[src/rtl/alu_pkg.sv]
// Shared definitions for the 8-bit ALU front end.
// Covers widths, sequencer states and the named one-hot opcodes.
package alu_pkg;
    localparam int NUM_OPS  = 8;
    localparam int OPCODE_W = 16;
    localparam int OPSEL_W  = 4;

    typedef enum logic {
        IDLE = 1'b0,
        HOLD = 1'b1
    } state_t;

    localparam logic [OPCODE_W-1:0] OP_SHR2_FILL = 16'h0001;
    localparam logic [OPCODE_W-1:0] OP_SHL2_FILL = 16'h0002;
    localparam logic [OPCODE_W-1:0] OP_ADD       = 16'h0004;
    localparam logic [OPCODE_W-1:0] OP_SUB       = 16'h0008;
    localparam logic [OPCODE_W-1:0] OP_AND       = 16'h0010;
    localparam logic [OPCODE_W-1:0] OP_OR        = 16'h0020;
    localparam logic [OPCODE_W-1:0] OP_XOR       = 16'h0040;
    localparam logic [OPCODE_W-1:0] OP_ROL3      = 16'h0080;

    function automatic logic [OPCODE_W-1:0] onehot(input logic [OPSEL_W-1:0] idx);
        logic [OPCODE_W-1:0] v;
        v      = '0;
        v[idx] = 1'b1;
        return v;
    endfunction
endpackage

[src/rtl/alu_issue_sequencer_if.sv]
// Operand/opcode bus between the controller and the ALU issue sequencer.
// The master side drives the commands, and the slave side is the sequencer.
interface alu_issue_sequencer_if;
    import alu_pkg::*;

    logic [7:0]          data_in;
    logic                load_a;
    logic                load_b;
    logic [OPSEL_W-1:0]  op_sel;
    logic                sweep;
    logic                go;
    logic [7:0]          a_out;
    logic [7:0]          b_out;
    logic [OPCODE_W-1:0] opcode;
    logic                busy;
    logic                done;
    logic                illegal;

    modport master (
        output data_in, load_a, load_b, op_sel, sweep, go,
        input  a_out, b_out, opcode, busy, done, illegal
    );

    modport slave (
        input  data_in, load_a, load_b, op_sel, sweep, go,
        output a_out, b_out, opcode, busy, done, illegal
    );
endinterface

[src/rtl/alu_opcode_decoder.sv]
// Turns a binary op index into the ALU's one-hot opcode word.
// The decoder is purely combinational, and the caller registers the result.
module alu_opcode_decoder
    import alu_pkg::*;
(
    input  logic [OPSEL_W-1:0]  idx,
    output logic [OPCODE_W-1:0] code
);
    always_comb begin
        code = onehot(idx);
    end
endmodule

[src/rtl/alu_issue_sequencer.sv]
// Captures the ALU operands and issues one-hot opcodes, one op or a full sweep.
// Each opcode is held for HOLD_CYCLES so that the ALU settles before done.
module alu_issue_sequencer #(
    parameter int HOLD_CYCLES = 4,
    parameter int NUM_OPS     = alu_pkg::NUM_OPS
) (
    input  logic                  clk,
    input  logic                  reset,
    alu_issue_sequencer_if.slave  bus
);
    import alu_pkg::*;

    localparam int CNT_W = (HOLD_CYCLES > 1) ? $clog2(HOLD_CYCLES) : 1;

    state_t              state;
    logic                run_mode;
    logic [OPSEL_W-1:0]  op_idx;
    logic [CNT_W-1:0]    hold_cnt;
    logic [7:0]          a_reg, b_reg;
    logic [OPCODE_W-1:0] opcode_reg;
    logic                busy_reg, done_reg, illegal_reg;

    logic [OPSEL_W-1:0]  dec_idx;
    logic [OPCODE_W-1:0] dec_code;
    logic                last_hold, more_ops, sel_legal;

    assign last_hold = (hold_cnt == CNT_W'(HOLD_CYCLES - 1));
    assign more_ops  = run_mode && (int'(op_idx) < NUM_OPS - 1);
    assign sel_legal = int'(bus.op_sel) < NUM_OPS;

    // The decoder input serves both paths: the first op at go, and the next op within a sweep.
    always_comb begin
        dec_idx = op_idx + OPSEL_W'(1);
        if (state == IDLE)
            dec_idx = bus.sweep ? '0 : bus.op_sel;
    end

    alu_opcode_decoder u_dec (
        .idx  (dec_idx),
        .code (dec_code)
    );

    always_ff @(posedge clk or posedge reset) begin
        if (reset) begin
            state       <= IDLE;
            run_mode    <= 1'b0;
            op_idx      <= '0;
            hold_cnt    <= '0;
            a_reg       <= '0;
            b_reg       <= '0;
            opcode_reg  <= '0;
            busy_reg    <= 1'b0;
            done_reg    <= 1'b0;
            illegal_reg <= 1'b0;
        end else begin
            done_reg <= 1'b0;
            case (state)
                IDLE: begin
                    if (bus.load_a) a_reg <= bus.data_in;
                    if (bus.load_b) b_reg <= bus.data_in;
                    if (bus.go) begin
                        if (bus.sweep || sel_legal) begin
                            run_mode   <= bus.sweep;
                            op_idx     <= dec_idx;
                            opcode_reg <= dec_code;
                            hold_cnt   <= '0;
                            busy_reg   <= 1'b1;
                            state      <= HOLD;
                            if (!bus.sweep) illegal_reg <= 1'b0;
                        end else begin
                            illegal_reg <= 1'b1;
                        end
                    end
                end
                HOLD: begin
                    if (last_hold) begin
                        hold_cnt <= '0;
                        if (more_ops) begin
                            op_idx     <= dec_idx;
                            opcode_reg <= dec_code;
                        end else begin
                            // opcode stays put so the ALU result remains stable while idle
                            done_reg <= 1'b1;
                            busy_reg <= 1'b0;
                            state    <= IDLE;
                        end
                    end else begin
                        hold_cnt <= hold_cnt + CNT_W'(1);
                    end
                end
                default: state <= IDLE;
            endcase
        end
    end

    assign bus.a_out   = a_reg;
    assign bus.b_out   = b_reg;
    assign bus.opcode  = opcode_reg;
    assign bus.busy    = busy_reg;
    assign bus.done    = done_reg;
    assign bus.illegal = illegal_reg;
endmodule

[src/flat_wrapper.sv]
// flat-port wrapper written by rule: the top's interface ports become plain ports
module alu_issue_sequencer_flat import alu_pkg::*;
#(
    parameter int HOLD_CYCLES = 4,
    parameter int NUM_OPS     = alu_pkg::NUM_OPS
)
  (clk, reset, bus_data_in, bus_load_a, bus_load_b, bus_op_sel, bus_sweep, bus_go, bus_a_out, bus_b_out, bus_opcode, bus_busy, bus_done, bus_illegal);
  alu_issue_sequencer_if bus_i ();
  input  logic clk;
  input  logic reset;
  input wire logic [$bits(bus_i.data_in)-1:0] bus_data_in;
  input wire logic [$bits(bus_i.load_a)-1:0] bus_load_a;
  input wire logic [$bits(bus_i.load_b)-1:0] bus_load_b;
  input wire logic [$bits(bus_i.op_sel)-1:0] bus_op_sel;
  input wire logic [$bits(bus_i.sweep)-1:0] bus_sweep;
  input wire logic [$bits(bus_i.go)-1:0] bus_go;
  output wire logic [$bits(bus_i.a_out)-1:0] bus_a_out;
  output wire logic [$bits(bus_i.b_out)-1:0] bus_b_out;
  output wire logic [$bits(bus_i.opcode)-1:0] bus_opcode;
  output wire logic [$bits(bus_i.busy)-1:0] bus_busy;
  output wire logic [$bits(bus_i.done)-1:0] bus_done;
  output wire logic [$bits(bus_i.illegal)-1:0] bus_illegal;
  assign bus_i.data_in = bus_data_in;
  assign bus_i.load_a = bus_load_a;
  assign bus_i.load_b = bus_load_b;
  assign bus_i.op_sel = bus_op_sel;
  assign bus_i.sweep = bus_sweep;
  assign bus_i.go = bus_go;
  assign bus_a_out = bus_i.a_out;
  assign bus_b_out = bus_i.b_out;
  assign bus_opcode = bus_i.opcode;
  assign bus_busy = bus_i.busy;
  assign bus_done = bus_i.done;
  assign bus_illegal = bus_i.illegal;
  alu_issue_sequencer #(.HOLD_CYCLES(HOLD_CYCLES), .NUM_OPS(NUM_OPS)) u_core (.clk(clk), .reset(reset), .bus(bus_i));
endmodule
[config.mk]
export PLATFORM = asap7
export DESIGN_NAME = alu_issue_sequencer_flat
export DESIGN_NICKNAME = d
export VERILOG_FILES = /design/src/rtl/alu_pkg.sv /design/src/rtl/alu_issue_sequencer_if.sv /design/src/rtl/alu_opcode_decoder.sv /design/src/rtl/alu_issue_sequencer.sv /design/src/flat_wrapper.sv
export SDC_FILE = /design/constraint.sdc
export NUM_CORES = 1
export LEC_CHECK = 0
export ABC_AREA = 0
export BUFFER_PORTS_ARGS = -buffer_cell BUFx2_ASAP7_75t_R
export CAP_MARGIN = 5
export CORE_MARGIN = 1
export CORE_UTILIZATION = 56
export CORNER = BC
export CTS_BUF_LIST = BUFx4_ASAP7_75t_R
export DETAILED_ROUTE_END_ITERATION = 8
export GPL_ROUTABILITY_DRIVEN = 1
export PLACE_DENSITY = 0.9
export REMOVE_ABC_BUFFERS = 1
export SLEW_MARGIN = 15
export SYNTH_ARGS = -nofsm -noshare
export SYNTH_HDL_FRONTEND = slang
export SYNTH_SLANG_ARGS = --single-unit
export TNS_END_PERCENT = 10
[constraint.sdc]
# times in ps, capacitances in fF
create_clock -name clk -period 205 [get_ports clk]
set_clock_uncertainty 10 [all_clocks]
set_input_delay 10.25 -clock clk [delete_from_list [all_inputs] [get_ports clk]]
set_output_delay 10.25 -clock clk [all_outputs]
set_load 1 [all_outputs]
== Yosys cells after proc, flatten, opt, wreduce, memory -nomap -nowiden ==
Index checks and enable logic that the tools add are counted.
Widths: inputs -> output; s select.

* Output and inout bits: 35
* Memories: 0
* Word-level logic and storage cells: 67
* Latch bits: 0
* Bits in writable memories: 0
* Bits in registers: 43
* Input port bits: 18
* ROM bits: 0

* Shift-type cells: 0
* Reduce and logical (&&, ||, !) cells: 10
* Bitwise logic cells: 1
* Divide/modulo/power cells: 0
* Magnitude comparators: 4
* $mul: 0
* Eq/ne operators: 7
* Add/subtract/negate cells: 2
* Mux-type cells: 33

{| class="wikitable"
|+ Operators with widths
! kind !! number
|-
| $mux 16 || 4
|-
| $pmux 16 s2 || 1
|-
| $mux 4 || 6
|-
| $mux 1 || 14
|-
| $ne 2x2->1 const B || 6
|-
| $pmux 4 s2 || 1
|-
| $reduce_and 4->1 || 2
|-
| $mux 2 || 3
|-
| $reduce_and 2->1 || 3
|-
| $reduce_and 3->1 || 2
|-
| $lt 4x5->1 const B || 1
|-
| $add 4x1->4 const B || 1
|-
| $demux 1 s4 || 1
|-
| $ge 4x1->1 const B || 1
|-
| $lt 4x3->1 const B || 1
|-
| $lt 4x4->1 const B || 1
|-
| $pmux 1 s2 || 2
|-
| $pmux 2 s2 || 1
|-
| $add 2x1->2 const B || 1
|-
| $eq 2x2->1 const B || 1
|-
| $logic_and 1x1->1 || 2
|-
| $logic_or 1x1->1 || 1
|-
| $not 1->1 || 1
|}

== Longest topological paths before layout ==
Gate-level depths: netlist of the first run.

* Depth in word-level cells: 9
* Gate-level depth with buffers: 7
* Depth with buffers taken out: 5

== Modules after synthesis ==
A second synthesis of the first run with hierarchy kept.

* Cells, all modules: 220
* Area, all modules: 31.930 µm²

{| class="wikitable"
|+ By module, submodules not included
! module !! cells an instance !! area an instance (µm²) !! times used !! seq. area each (µm²)
|-
| alu_issue_sequencer || 194 || 29.000 || 1 || 16.300
|-
| alu_opcode_decoder || 26 || 2.931 || 1 || 0.000
|}

== Worst setup path after synthesis of the first run ==
OpenSTA, ideal clock, no wires.

* Path kind: register to register
* From: register u_core.op_idx[1]
* To: register u_core.opcode_reg[0], in the netlist u_core.bus.opcode[0]
* Stages on the path, launching flop included: 6
* Slack: 18.8 ps
* Required time: 179.6 ps
* Path buffers: 0
* Clock period less this slack: 186.2 ps
* Arrival: 160.7 ps
* Setup time: 15.4 ps
* Path through: DFFASRHQNx1 NOR3x1 OA31x2 AO21x2 OR3x1 OAI22x1

* Word-level cells in the longest chain between the ends: 9
* Elaborated cells between the ends (all ways): 16
* Classes of those cells: 1 x add/sub; 3 x order compare; 1 x eq/ne; 8 x mux; 3 x reduce/logical

{| class="wikitable"
|+ RTL lines
! element !! line !! source
|-
| start, declared || alu_issue_sequencer.sv:17 || <nowiki>logic [OPSEL_W-1:0] op_idx;</nowiki>
|-
| start signal, assigned || alu_issue_sequencer.sv:64 || <nowiki>op_idx <= dec_idx;</nowiki>
|-
| start signal, assigned || alu_issue_sequencer.sv:79 || <nowiki>op_idx <= dec_idx;</nowiki>
|-
| $add 4x1->4 || alu_issue_sequencer.sv:33 || <nowiki>dec_idx = op_idx + OPSEL_W'(1);</nowiki>
|-
| $mux 4 || alu_issue_sequencer.sv:34 || <nowiki>if (state == IDLE)</nowiki>
|-
| $lt 4x5->1 (not written as such) / $ge 4x1->1 (equally long branches) || alu_pkg.sv:25 || <nowiki>v[idx] = 1'b1;</nowiki>
|-
| $logic_and 1x1->1 (not written as such) || alu_pkg.sv:25 ||
|-
| $mux 1 (not written as such) || alu_pkg.sv:25 ||
|-
| $demux 1 s4 || alu_pkg.sv:25 ||
|-
| $mux 16 (on tied branches) || alu_issue_sequencer.sv:78, alu_issue_sequencer.sv:62 ||
|-
| $mux 16 (on tied branches) || alu_issue_sequencer.sv:76, alu_issue_sequencer.sv:61 ||
|-
| $pmux 16 s2 || alu_issue_sequencer.sv:57 || <nowiki>case (state)</nowiki>
|-
| end signal, assigned || alu_issue_sequencer.sv:65 || <nowiki>opcode_reg <= dec_code;</nowiki>
|-
| end signal, assigned || alu_issue_sequencer.sv:80 || <nowiki>opcode_reg <= dec_code;</nowiki>
|-
| end, declared || alu_issue_sequencer.sv:20 || <nowiki>logic [OPCODE_W-1:0] opcode_reg;</nowiki>
|}

Parallel ways exist; a longest one is shown, timed or not. The select of a mux whose other input is x is not followed.
A chain may end at the register's enable or synchronous reset.

== Worst setup path in the final report of the first run ==
* From: register u_core.state
* To: register u_core.opcode_reg[0], in the netlist u_core.bus.opcode[0]

* Word-level cells in the longest chain between the ends: 8
* Elaborated cells between the ends (all ways): 17
* Classes of those cells: 2 x order compare; 4 x eq/ne; 8 x mux; 1 x bitwise; 2 x reduce/logical

{| class="wikitable"
|+ RTL lines
! element !! line !! source
|-
| start, declared || alu_issue_sequencer.sv:15 || <nowiki>state_t state;</nowiki>
|-
| start signal, assigned || alu_issue_sequencer.sv:45 || <nowiki>state <= IDLE;</nowiki>
|-
| start signal, assigned || alu_issue_sequencer.sv:68 || <nowiki>state <= HOLD;</nowiki>
|-
| start signal, assigned || alu_issue_sequencer.sv:85 || <nowiki>state <= IDLE;</nowiki>
|-
| $mux 4 || alu_issue_sequencer.sv:34 ||
|-
| $lt 4x5->1 (not written as such) / $ge 4x1->1 (equally long branches) || alu_pkg.sv:25 ||
|-
| $logic_and 1x1->1 (not written as such) || alu_pkg.sv:25 ||
|-
| $mux 1 (not written as such) || alu_pkg.sv:25 ||
|-
| $demux 1 s4 || alu_pkg.sv:25 ||
|-
| $mux 16 (on tied branches) || alu_issue_sequencer.sv:78, alu_issue_sequencer.sv:62 ||
|-
| $mux 16 (on tied branches) || alu_issue_sequencer.sv:76, alu_issue_sequencer.sv:61 ||
|-
| $pmux 16 s2 || alu_issue_sequencer.sv:57 ||
|}

Parallel ways exist; a longest one is shown, timed or not. The select of a mux whose other input is x is not followed.

==> flow_summary.ini, run 1 <==
[yosys]
syn_inst = 188
synth_ff_type = DFFASRHQNx1
async_flop_share_pct = 100
netlist_top_cells_count = DFFASRHQNx1, INVx1, NAND2x1, OA21x2, AND2x2
syn_avg_cell_area_um2 = 0.154
synth_area_um2 = 29.0
synth_top_cells_by_area = DFFASRHQNx1, OA21x2, INVx1
yosysTopAreaCellShare_pct = 56.2
synth_cell_types = 27
ys_seq_elements = 43
synth_area_leader_cell = DFFASRHQNx1
yosys_warnings = 1
synth-seq-area-share_pct = 56.2
synth_most_common_cell = DFFASRHQNx1

[floorplan]
boundaryPins = 53
die_w_um = 9.20
rows = 26
core-area_um2 = 50.0
die_h_um = 9.20
start_util_pct = 58.0
die_area_um2 = 84.6

[pwr]
peakVddDrop_v = 0.00864
power.leakage_uw = 0.0192
total_power_uw = 1480
power.density_nw_per_um2 = 36300

[routing]
via_count = 2179
dr.pass1.iters = 4
postRouteAntennaNets = 0
wl_m3_um = 285
via_per_inst = 5.49
drcViolationCount = 0
wl_per_cell_um = 1.40
totalWireLength_um = 554
m2_length_um = 188
dr_wl_m4_um = 62
drt_first_iter_violations = 29

[setup_path]
setup.worst_path.class = flop to flop
rr_startpoint = u_core.state
cp.arrival_ps = 215
critPathMaxFanout = 7
required_ps = 223
cp-end-kind = flop
cp-start-kind = flop
critPathLaunch = u_core.state

[timing]
fin_crit_ps = 198
fmax_mhz = 5060
max_slew_margin_pct = 71.2
slew_violations = 0
fin_crit_sh_pct = 96.4
rsz0062_at_grt = false
worst_pin_slew_ps = 92.1
setup_viol = 0
fin_ws_ps = 7.35
final-hold-violation-count = 0
final.setup.tns_ps = 0

[clocking]
clock_sinks = 43
numCtsBuffers = 5
clockRootBuffer = BUFx4
path_clk_slew_ps = 18
clock_latency_ps = 42
cts_buffer_depth = 2
htreeDepth = 2
cts_resized = 0
cts_tree = done

[cells_and_area]
finalInstanceArea_um2 = 40.9
antenna_cells = 0
nFillCells = 212
areaGrowthSynthToFinish_pct = 40.9
largest_register_ffs = 16
nNetsFinal = 362
multi_input_area_um2 = 10.1
seq_area_um2 = 16.3
drive_gt1_share_pct = 47.0
layoutNonFillerInstCount = 397

[status]
status = finished, final reports clean

[global_route]
grt_pass1_vias = 2071
grt_util_all_layers_pct = 8.51
grt_max_degree = 44
gr-total-overflow = 0
grt_first_pass_wirelength_um = 931

[job]
maxCapViolCount = 0

[worst_hold_path]
hold_start = bus_load_a
hold_class = input pin to flop

[placed_design]
place_hpwl_um = 393
placed_area_um2 = 36.2
gp_congestion = 0.526
numPortBuffers = 52
pre_cts_ws_ps = 1.11
placedCellCount = 336
-- worst max-delay path, stage by stage, from the launching register on --
cell         delay, ps
DFFASRHQNx1         41
BUFx3               20
BUFx6f              15
OR3x1               26
AO21x2              28
OR3x1               29
OAI22x1             13
-- path summary, 6_finish.rpt --
check	end	slack [ps]	cells after the start
setup / recovery	u_core.bus.opcode[0]	7	6
hold / removal	u_core.bus.a_out[7]	1	4
setup reg to reg	u_core.bus.opcode[0]	7	6
hold reg to reg	u_core.bus.opcode[1]	28	1
max in group asynchronous	u_core.bus.illegal	154	5
min in group asynchronous	u_core.bus.b_out[6]	9	5
-- cells in the final DEF (no fill, tap or decap), types with 4 or more instances in the layout --
cell and n:
INVx1 41, OAI22x1 9, TIEHIx1 43, BUFx2 103, OR3x1 4, OA21x2 20
BUFx4 5, AO21x1 5, AND2x2 10, NAND2x1 20, BUFx3 10, DFFASRHQNx1 43
AND3x1 4
-- where the power goes --
group	internal, uW	total (uW)	switching, uW
combinational	406	771	365
clock	64.9	168	103
sequential	455	543	87.7
-- layout make-up --
type | instances | area share (%)
clock buffer | 5 | 1.25
clock inverter | 3 | 0.500
inverter | 42 | 4.53
multi-input combinational | 95 | 24.6
sequential | 43 | 39.9
tap | 52 | 3.71
tie | 43 | 4.60
timing repair buffer | 114 | 20.9
-- cell families (layout without fill, tap and decap cells) --
logic type      Yosys count  after routing  share of synthesized area [%]
other cells               1             43                          0.151
simple gates             48             48                           15.7
flops                    43             43                           56.2
buf+inv                  49            164                           8.95
compound gates           45             45                           17.9
xor+xnor                  2              2                           1.11
-- per-stage QoR --
step | hold WS (ps) | utilization (%)
floorplan | 3.64 | -
global route | 0.678 | 81.6
finish | 1.45 | 81.6
CTS | 0.271 | 81.2
global placement | 17.7 | 72.3
detailed placement | 17.9 | 72.3
-- per-layer routing --
layer  vias up  GRT usage (%)  part of all wire (%)
M7           -              0                     0
M6           0              0                     0
M5           0           2.38                   3.1
M4          27           3.47                    11
M3         138           17.5                    51
M2        1162           18.3                    34
M1         852              -                     -
-- what timing repair did --
item | CTS | global route
hold endpoints to repair | 74 | 3
hold buffers | 48 | 3
setup buffers | 2 | 0
setup endpoints to repair | 4 | 0
No activity file was read; power rests on OpenSTA's default activity.
==> run 2, diff against run 1 <==
--- a/config.mk
+++ b/config.mk
@@ -11,7 +11,7 @@
 export CORE_MARGIN = 1
 export CORE_UTILIZATION = 56
 export CORNER = BC
-export CTS_BUF_LIST = BUFx4_ASAP7_75t_R
+export CTS_BUF_LIST = BUFx2_ASAP7_75t_R BUFx4_ASAP7_75t_R BUFx8_ASAP7_75t_R
 export DETAILED_ROUTE_END_ITERATION = 8
 export GPL_ROUTABILITY_DRIVEN = 1
 export PLACE_DENSITY = 0.9
@@ -20,4 +20,4 @@
 export SYNTH_ARGS = -nofsm -noshare
 export SYNTH_HDL_FRONTEND = slang
 export SYNTH_SLANG_ARGS = --single-unit
-export TNS_END_PERCENT = 10
+export TNS_END_PERCENT = 100
==> flow_summary.ini, run 2 (synthesized netlist as in run 1, its figures left out) <==
[status]
status = finished, final reports clean

[job]
maxCapViolCount = 0

[floorplan]
rows = 26
start_util_pct = 58.0
boundaryPins = 53
core-area_um2 = 50.0
die_w_um = 9.20
die_h_um = 9.20
die_area_um2 = 84.6

[timing]
slew_violations = 0
fmax_mhz = 5080
final-hold-violation-count = 0
worst_pin_slew_ps = 91.9
rsz0062_at_grt = false
fin_crit_sh_pct = 96.0
setup_viol = 0
fin_crit_ps = 197
max_slew_margin_pct = 71.3

[cells_and_area]
final_cell_mix = BUFx2, DFFASRHQNx1, TIEHIx1
largest_register_ffs = 16
areaGrowthSynthToFinish_pct = 40.7
layoutNonFillerInstCount = 395
seq_area_um2 = 16.3
nFillCells = 217
drive_gt1_share_pct = 46.6
nNetsFinal = 360
multi_input_area_um2 = 10.1
finalInstanceArea_um2 = 40.8
final_common_cell = BUFx2
antenna_cells = 0

[clocking]
clockRootBuffer = BUFx2
clock_latency_ps = 39
cts_buffer_depth = 2
numCtsBuffers = 5
cts_tree = done
path_clk_slew_ps = 27
clock_sinks = 43
htreeDepth = 2
cts_resized = 0

[setup_path]
cp-start-kind = flop
cp-end-kind = flop
setup.worst_path.class = flop to flop
path_cells = NOR3x1, OA31x2, AO21x2, OR3x1, OAI22x1
cp_num_buf_inv = 0
slowest_delay_ps = 53
critPathMaxFanout = 7
slowest_stage = DFFASRHQNx1
cp.arrival_ps = 213
required_ps = 221
critPathTopFamily = compound AO/OA/AOI/OAI gates

[placed_design]
place_hpwl_um = 393
gp_congestion = 0.526
placedCellCount = 336
numPortBuffers = 52
placed_area_um2 = 36.2

[pwr]
power.density_nw_per_um2 = 36500
peakVddDrop_v = 0.00897
power.leakage_uw = 0.0192

[routing]
wl_per_cell_um = 1.42
drt_first_iter_violations = 35
via_count = 2175
dr.pass1.iters = 4
drcViolationCount = 0
totalWireLength_um = 560
postRouteAntennaNets = 0
via_per_inst = 5.51

[global_route]
gr-total-overflow = 0
grt_util_all_layers_pct = 8.49
grt_pass1_vias = 2070
grt_first_pass_wirelength_um = 929
grt_max_degree = 44

[worst_hold_path]
hold_class = input pin to flop
==> run 2: timing repair <==
item                       4_1_cts  5_1_grt
hold buffers                    46        3
setup buffers                    2        0
setup endpoints to repair        6        0
hold endpoints to repair        72        3
==> run 2: metal layers <==
| layer | routed length, um | up-vias | global-route usage (%) |
|---|---|---|---|
| M7 | 0 | - | 0 |
| M6 | 0 | 0 | 0 |
| M5 | 18 | 0 | 2.38 |
| M4 | 63 | 30 | 3.23 |
| M3 | 290 | 134 | 17.8 |
| M2 | 187 | 1163 | 18.0 |
| M1 | - | 848 | - |
==> run 2: area by class of cell <==
class	count	share of cell area (%)
tie	43	4.61
clock inverter	1	0.214
multi-input combinational	95	24.7
clock buffer	7	1.75
tap	52	3.72
timing repair buffer	112	20.6
sequential	43	40.0
inverter	42	4.54
==> run 2: report_power, final <==
group,internal [uW],switching (uW),leakage (uW)
sequential,454,88.0,0.00489
clock,80.2,102,0.000587
combinational,400,364,0.0137
==> run 2: tightest hold or removal path, stage by stage <==
cell    delay [ps]
BUFx2           11
AO22x1          24
AO21x2          21
==> run 2: metrics by stage <==
stage / setup TNS, ps / setup WS [ps] / hold WS (ps) / utilization, % / total power, uW
2_1_floorplan: -127 / -19.1 / 3.64 / - / 1040
3_3_place_gp: 0 / 4.32 / 17.7 / 72.3 / 1230
3_5_place_dp: 0 / 1.11 / 17.9 / 72.3 / 1240
4_1_cts: 0 / 9.35 / 0.729 / 81.1 / 1480
5_1_grt: 0 / 3.89 / 0.849 / 81.5 / 1540
6_report: 0 / 8.26 / 2.64 / 81.5 / 1490
==> run 2: path summary, 6_finish.rpt <==
kind | startpoint | end | cells past startpoint | slack (ps)
min | bus_op_sel[1] | u_core.op_idx[1] | 3 | 3
min in group asynchronous | reset | u_core.bus.b_out[6] | 5 | 9
max | u_core.op_idx[2] | u_core.bus.opcode[5] | 5 | 8
max in group asynchronous | reset | u_core.bus.done | 5 | 152
max reg2reg | u_core.op_idx[2] | u_core.bus.opcode[5] | 5 | 8
min reg2reg | u_core.bus.opcode[1] | u_core.bus.opcode[1] | 1 | 29
==> run 3, diff against run 2 <==
--- a/config.mk
+++ b/config.mk
@@ -14,6 +14,7 @@
 export CTS_BUF_LIST = BUFx2_ASAP7_75t_R BUFx4_ASAP7_75t_R BUFx8_ASAP7_75t_R
 export DETAILED_ROUTE_END_ITERATION = 8
 export GPL_ROUTABILITY_DRIVEN = 1
+export GPL_TIMING_DRIVEN = 0
 export PLACE_DENSITY = 0.9
 export REMOVE_ABC_BUFFERS = 1
 export SLEW_MARGIN = 15
==> flow_summary.ini, run 3 (synthesized netlist as in run 1, its figures left out) <==
[worst_hold_path]
hold_start = bus_op_sel[0]
min_path_cells = 5
hold_class = input pin to flop
hold_path_end = u_core.bus.opcode[2]

[routing]
via_count = 2147
drcViolationCount = 0
totalWireLength_um = 582
m2_length_um = 195
wl_m3_um = 299
postRouteAntennaNets = 0
drt_first_iter_violations = 20
wl_per_cell_um = 1.49
dr.pass1.iters = 4
dr_wl_m4_um = 66
via_per_inst = 5.49

[clocking]
cts_resized = 0
clockRootBuffer = BUFx2
cts_buffer_depth = 2
cts_tree = done
numCtsBuffers = 5
htreeDepth = 2
clock_latency_ps = 40
clock_sinks = 43
path_clk_slew_ps = 26

[setup_path]
cp-end-kind = flop
required_ps = 221
rr_startpoint = u_core.state
path_cells = BUFx3, NAND2x2, AO21x2, AO21x2, OR3x1, OAI22x1
cp-start-kind = flop
setup.worst_path.class = flop to flop
r2r-end = u_core.bus.opcode[4]
r2r_slack_ps = 3
critPathMaxFanout = 5
cp_common_cell = AO21x2
cp.arrival_ps = 218
reg2reg_depth = 6
slowest_delay_ps = 55
slowest_stage = DFFASRHQNx1

[floorplan]
rows = 26
core-area_um2 = 50.0
die_area_um2 = 84.6
die_w_um = 9.20
die_h_um = 9.20
boundaryPins = 53
start_util_pct = 58.0

[status]
status = finished, final reports clean

[timing]
fin_crit_sh_pct = 98.5
fmax_mhz = 4950
worst_pin_slew_ps = 108
setup_viol = 0
slew_violations = 0
final.setup.tns_ps = 0
final-hold-violation-count = 0
worst_hold_slack_ps = 2.80
fin_crit_ps = 202
fin_ws_ps = 3.07
rsz0062_at_grt = false
max_slew_margin_pct = 66.3

[global_route]
grt_pass1_vias = 2051
grt_first_pass_wirelength_um = 946
grt_util_all_layers_pct = 8.75
grt_max_degree = 44
gr-total-overflow = 0

[pwr]
peakVddDrop_v = 0.00787
power.leakage_uw = 0.0191
power.density_nw_per_um2 = 35700

[cells_and_area]
largest_register_ffs = 16
nFillCells = 228
areaGrowthSynthToFinish_pct = 39.9
final_common_cell = BUFx2
drive_gt1_share_pct = 46.0
utilization_pct = 81.1
antenna_cells = 0
nNetsFinal = 357
final_cell_mix = BUFx2, DFFASRHQNx1, TIEHIx1

[placed_design]
gp_congestion = 0.531
numPortBuffers = 52
place_hpwl_um = 374
pre_cts_ws_ps = -37.7

[job]
maxCapViolCount = 0
run 3: worst max-delay path by stage:
stage	start	to	slack, ps	cells past startpoint
2_1_floorplan	u_core.state	u_core.bus.opcode[2]	-19	5
4_1_cts	u_core.state	u_core.bus.a_out[6]	0.9	4
3_5_place_dp	u_core.state	u_core.bus.opcode[6]	-38	5
6_report	u_core.state	u_core.bus.opcode[4]	3	6
3_3_place_gp	u_core.state	u_core.bus.opcode[2]	-34	5
5_1_grt	u_core.state	u_core.bus.opcode[1]	0.1	6
run 3: layout make-up:
type | count | area (um^2) | share of cell area (%)
clock buffer | 6 | 0.437 | 1.08
clock inverter | 1 | 0.0729 | 0.180
inverter | 42 | 1.85 | 4.57
multi-input combinational | 95 | 10.1 | 24.8
sequential | 43 | 16.3 | 40.2
tap | 52 | 1.52 | 3.74
tie | 43 | 1.88 | 4.64
timing repair buffer | 109 | 8.44 | 20.8
run 3: worst max-delay path: cells and delay by family, from the launching register on:
| kind | cells | cell delay (ps) |
|---|---|---|
| compound gates | 3 | 65 |
| flops | 1 | 55 |
| simple gates | 2 | 38 |
| buf+inv | 1 | 19 |
run 3: power by group:
group / internal (uW) / total, uW / switching [uW]
sequential: 454 / 549 / 94.7
combinational: 401 / 760 / 359
clock: 42.0 / 139 / 96.6
run 3: metrics by stage:
stage / std cells / area, um^2 / power [uW]
5_1_grt: 391 / 40.6 / 1500
6_report: 391 / 40.6 / 1450
4_1_cts: 382 / 39.6 / 1420
3_3_place_gp: 327 / 35.4 / 1190
2_1_floorplan: 223 / 30.1 / 1040
3_5_place_dp: 327 / 35.4 / 1200
run 3: what timing repair did:
| item | 4_1_cts | 5_1_grt |
|---|---|---|
| setup buffers | 11 | 3 |
| setup endpoints to repair | 26 | 20 |
| hold buffers | 37 | 4 |
| pin swaps | 1 | 0 |
| cloned | 0 | 0 |
| hold endpoints to repair | 30 | 9 |
run 3: layer usage:
metal | up-vias | share of wire (%) | GRT usage, %
M6 | 0 | 0 | 0
M1 | 841 | - | -
M4 | 27 | 11 | 3.23
M5 | 0 | 3.4 | 2.68
M2 | 1124 | 34 | 18.6
M7 | - | 0 | 0
M3 | 155 | 51 | 18.2
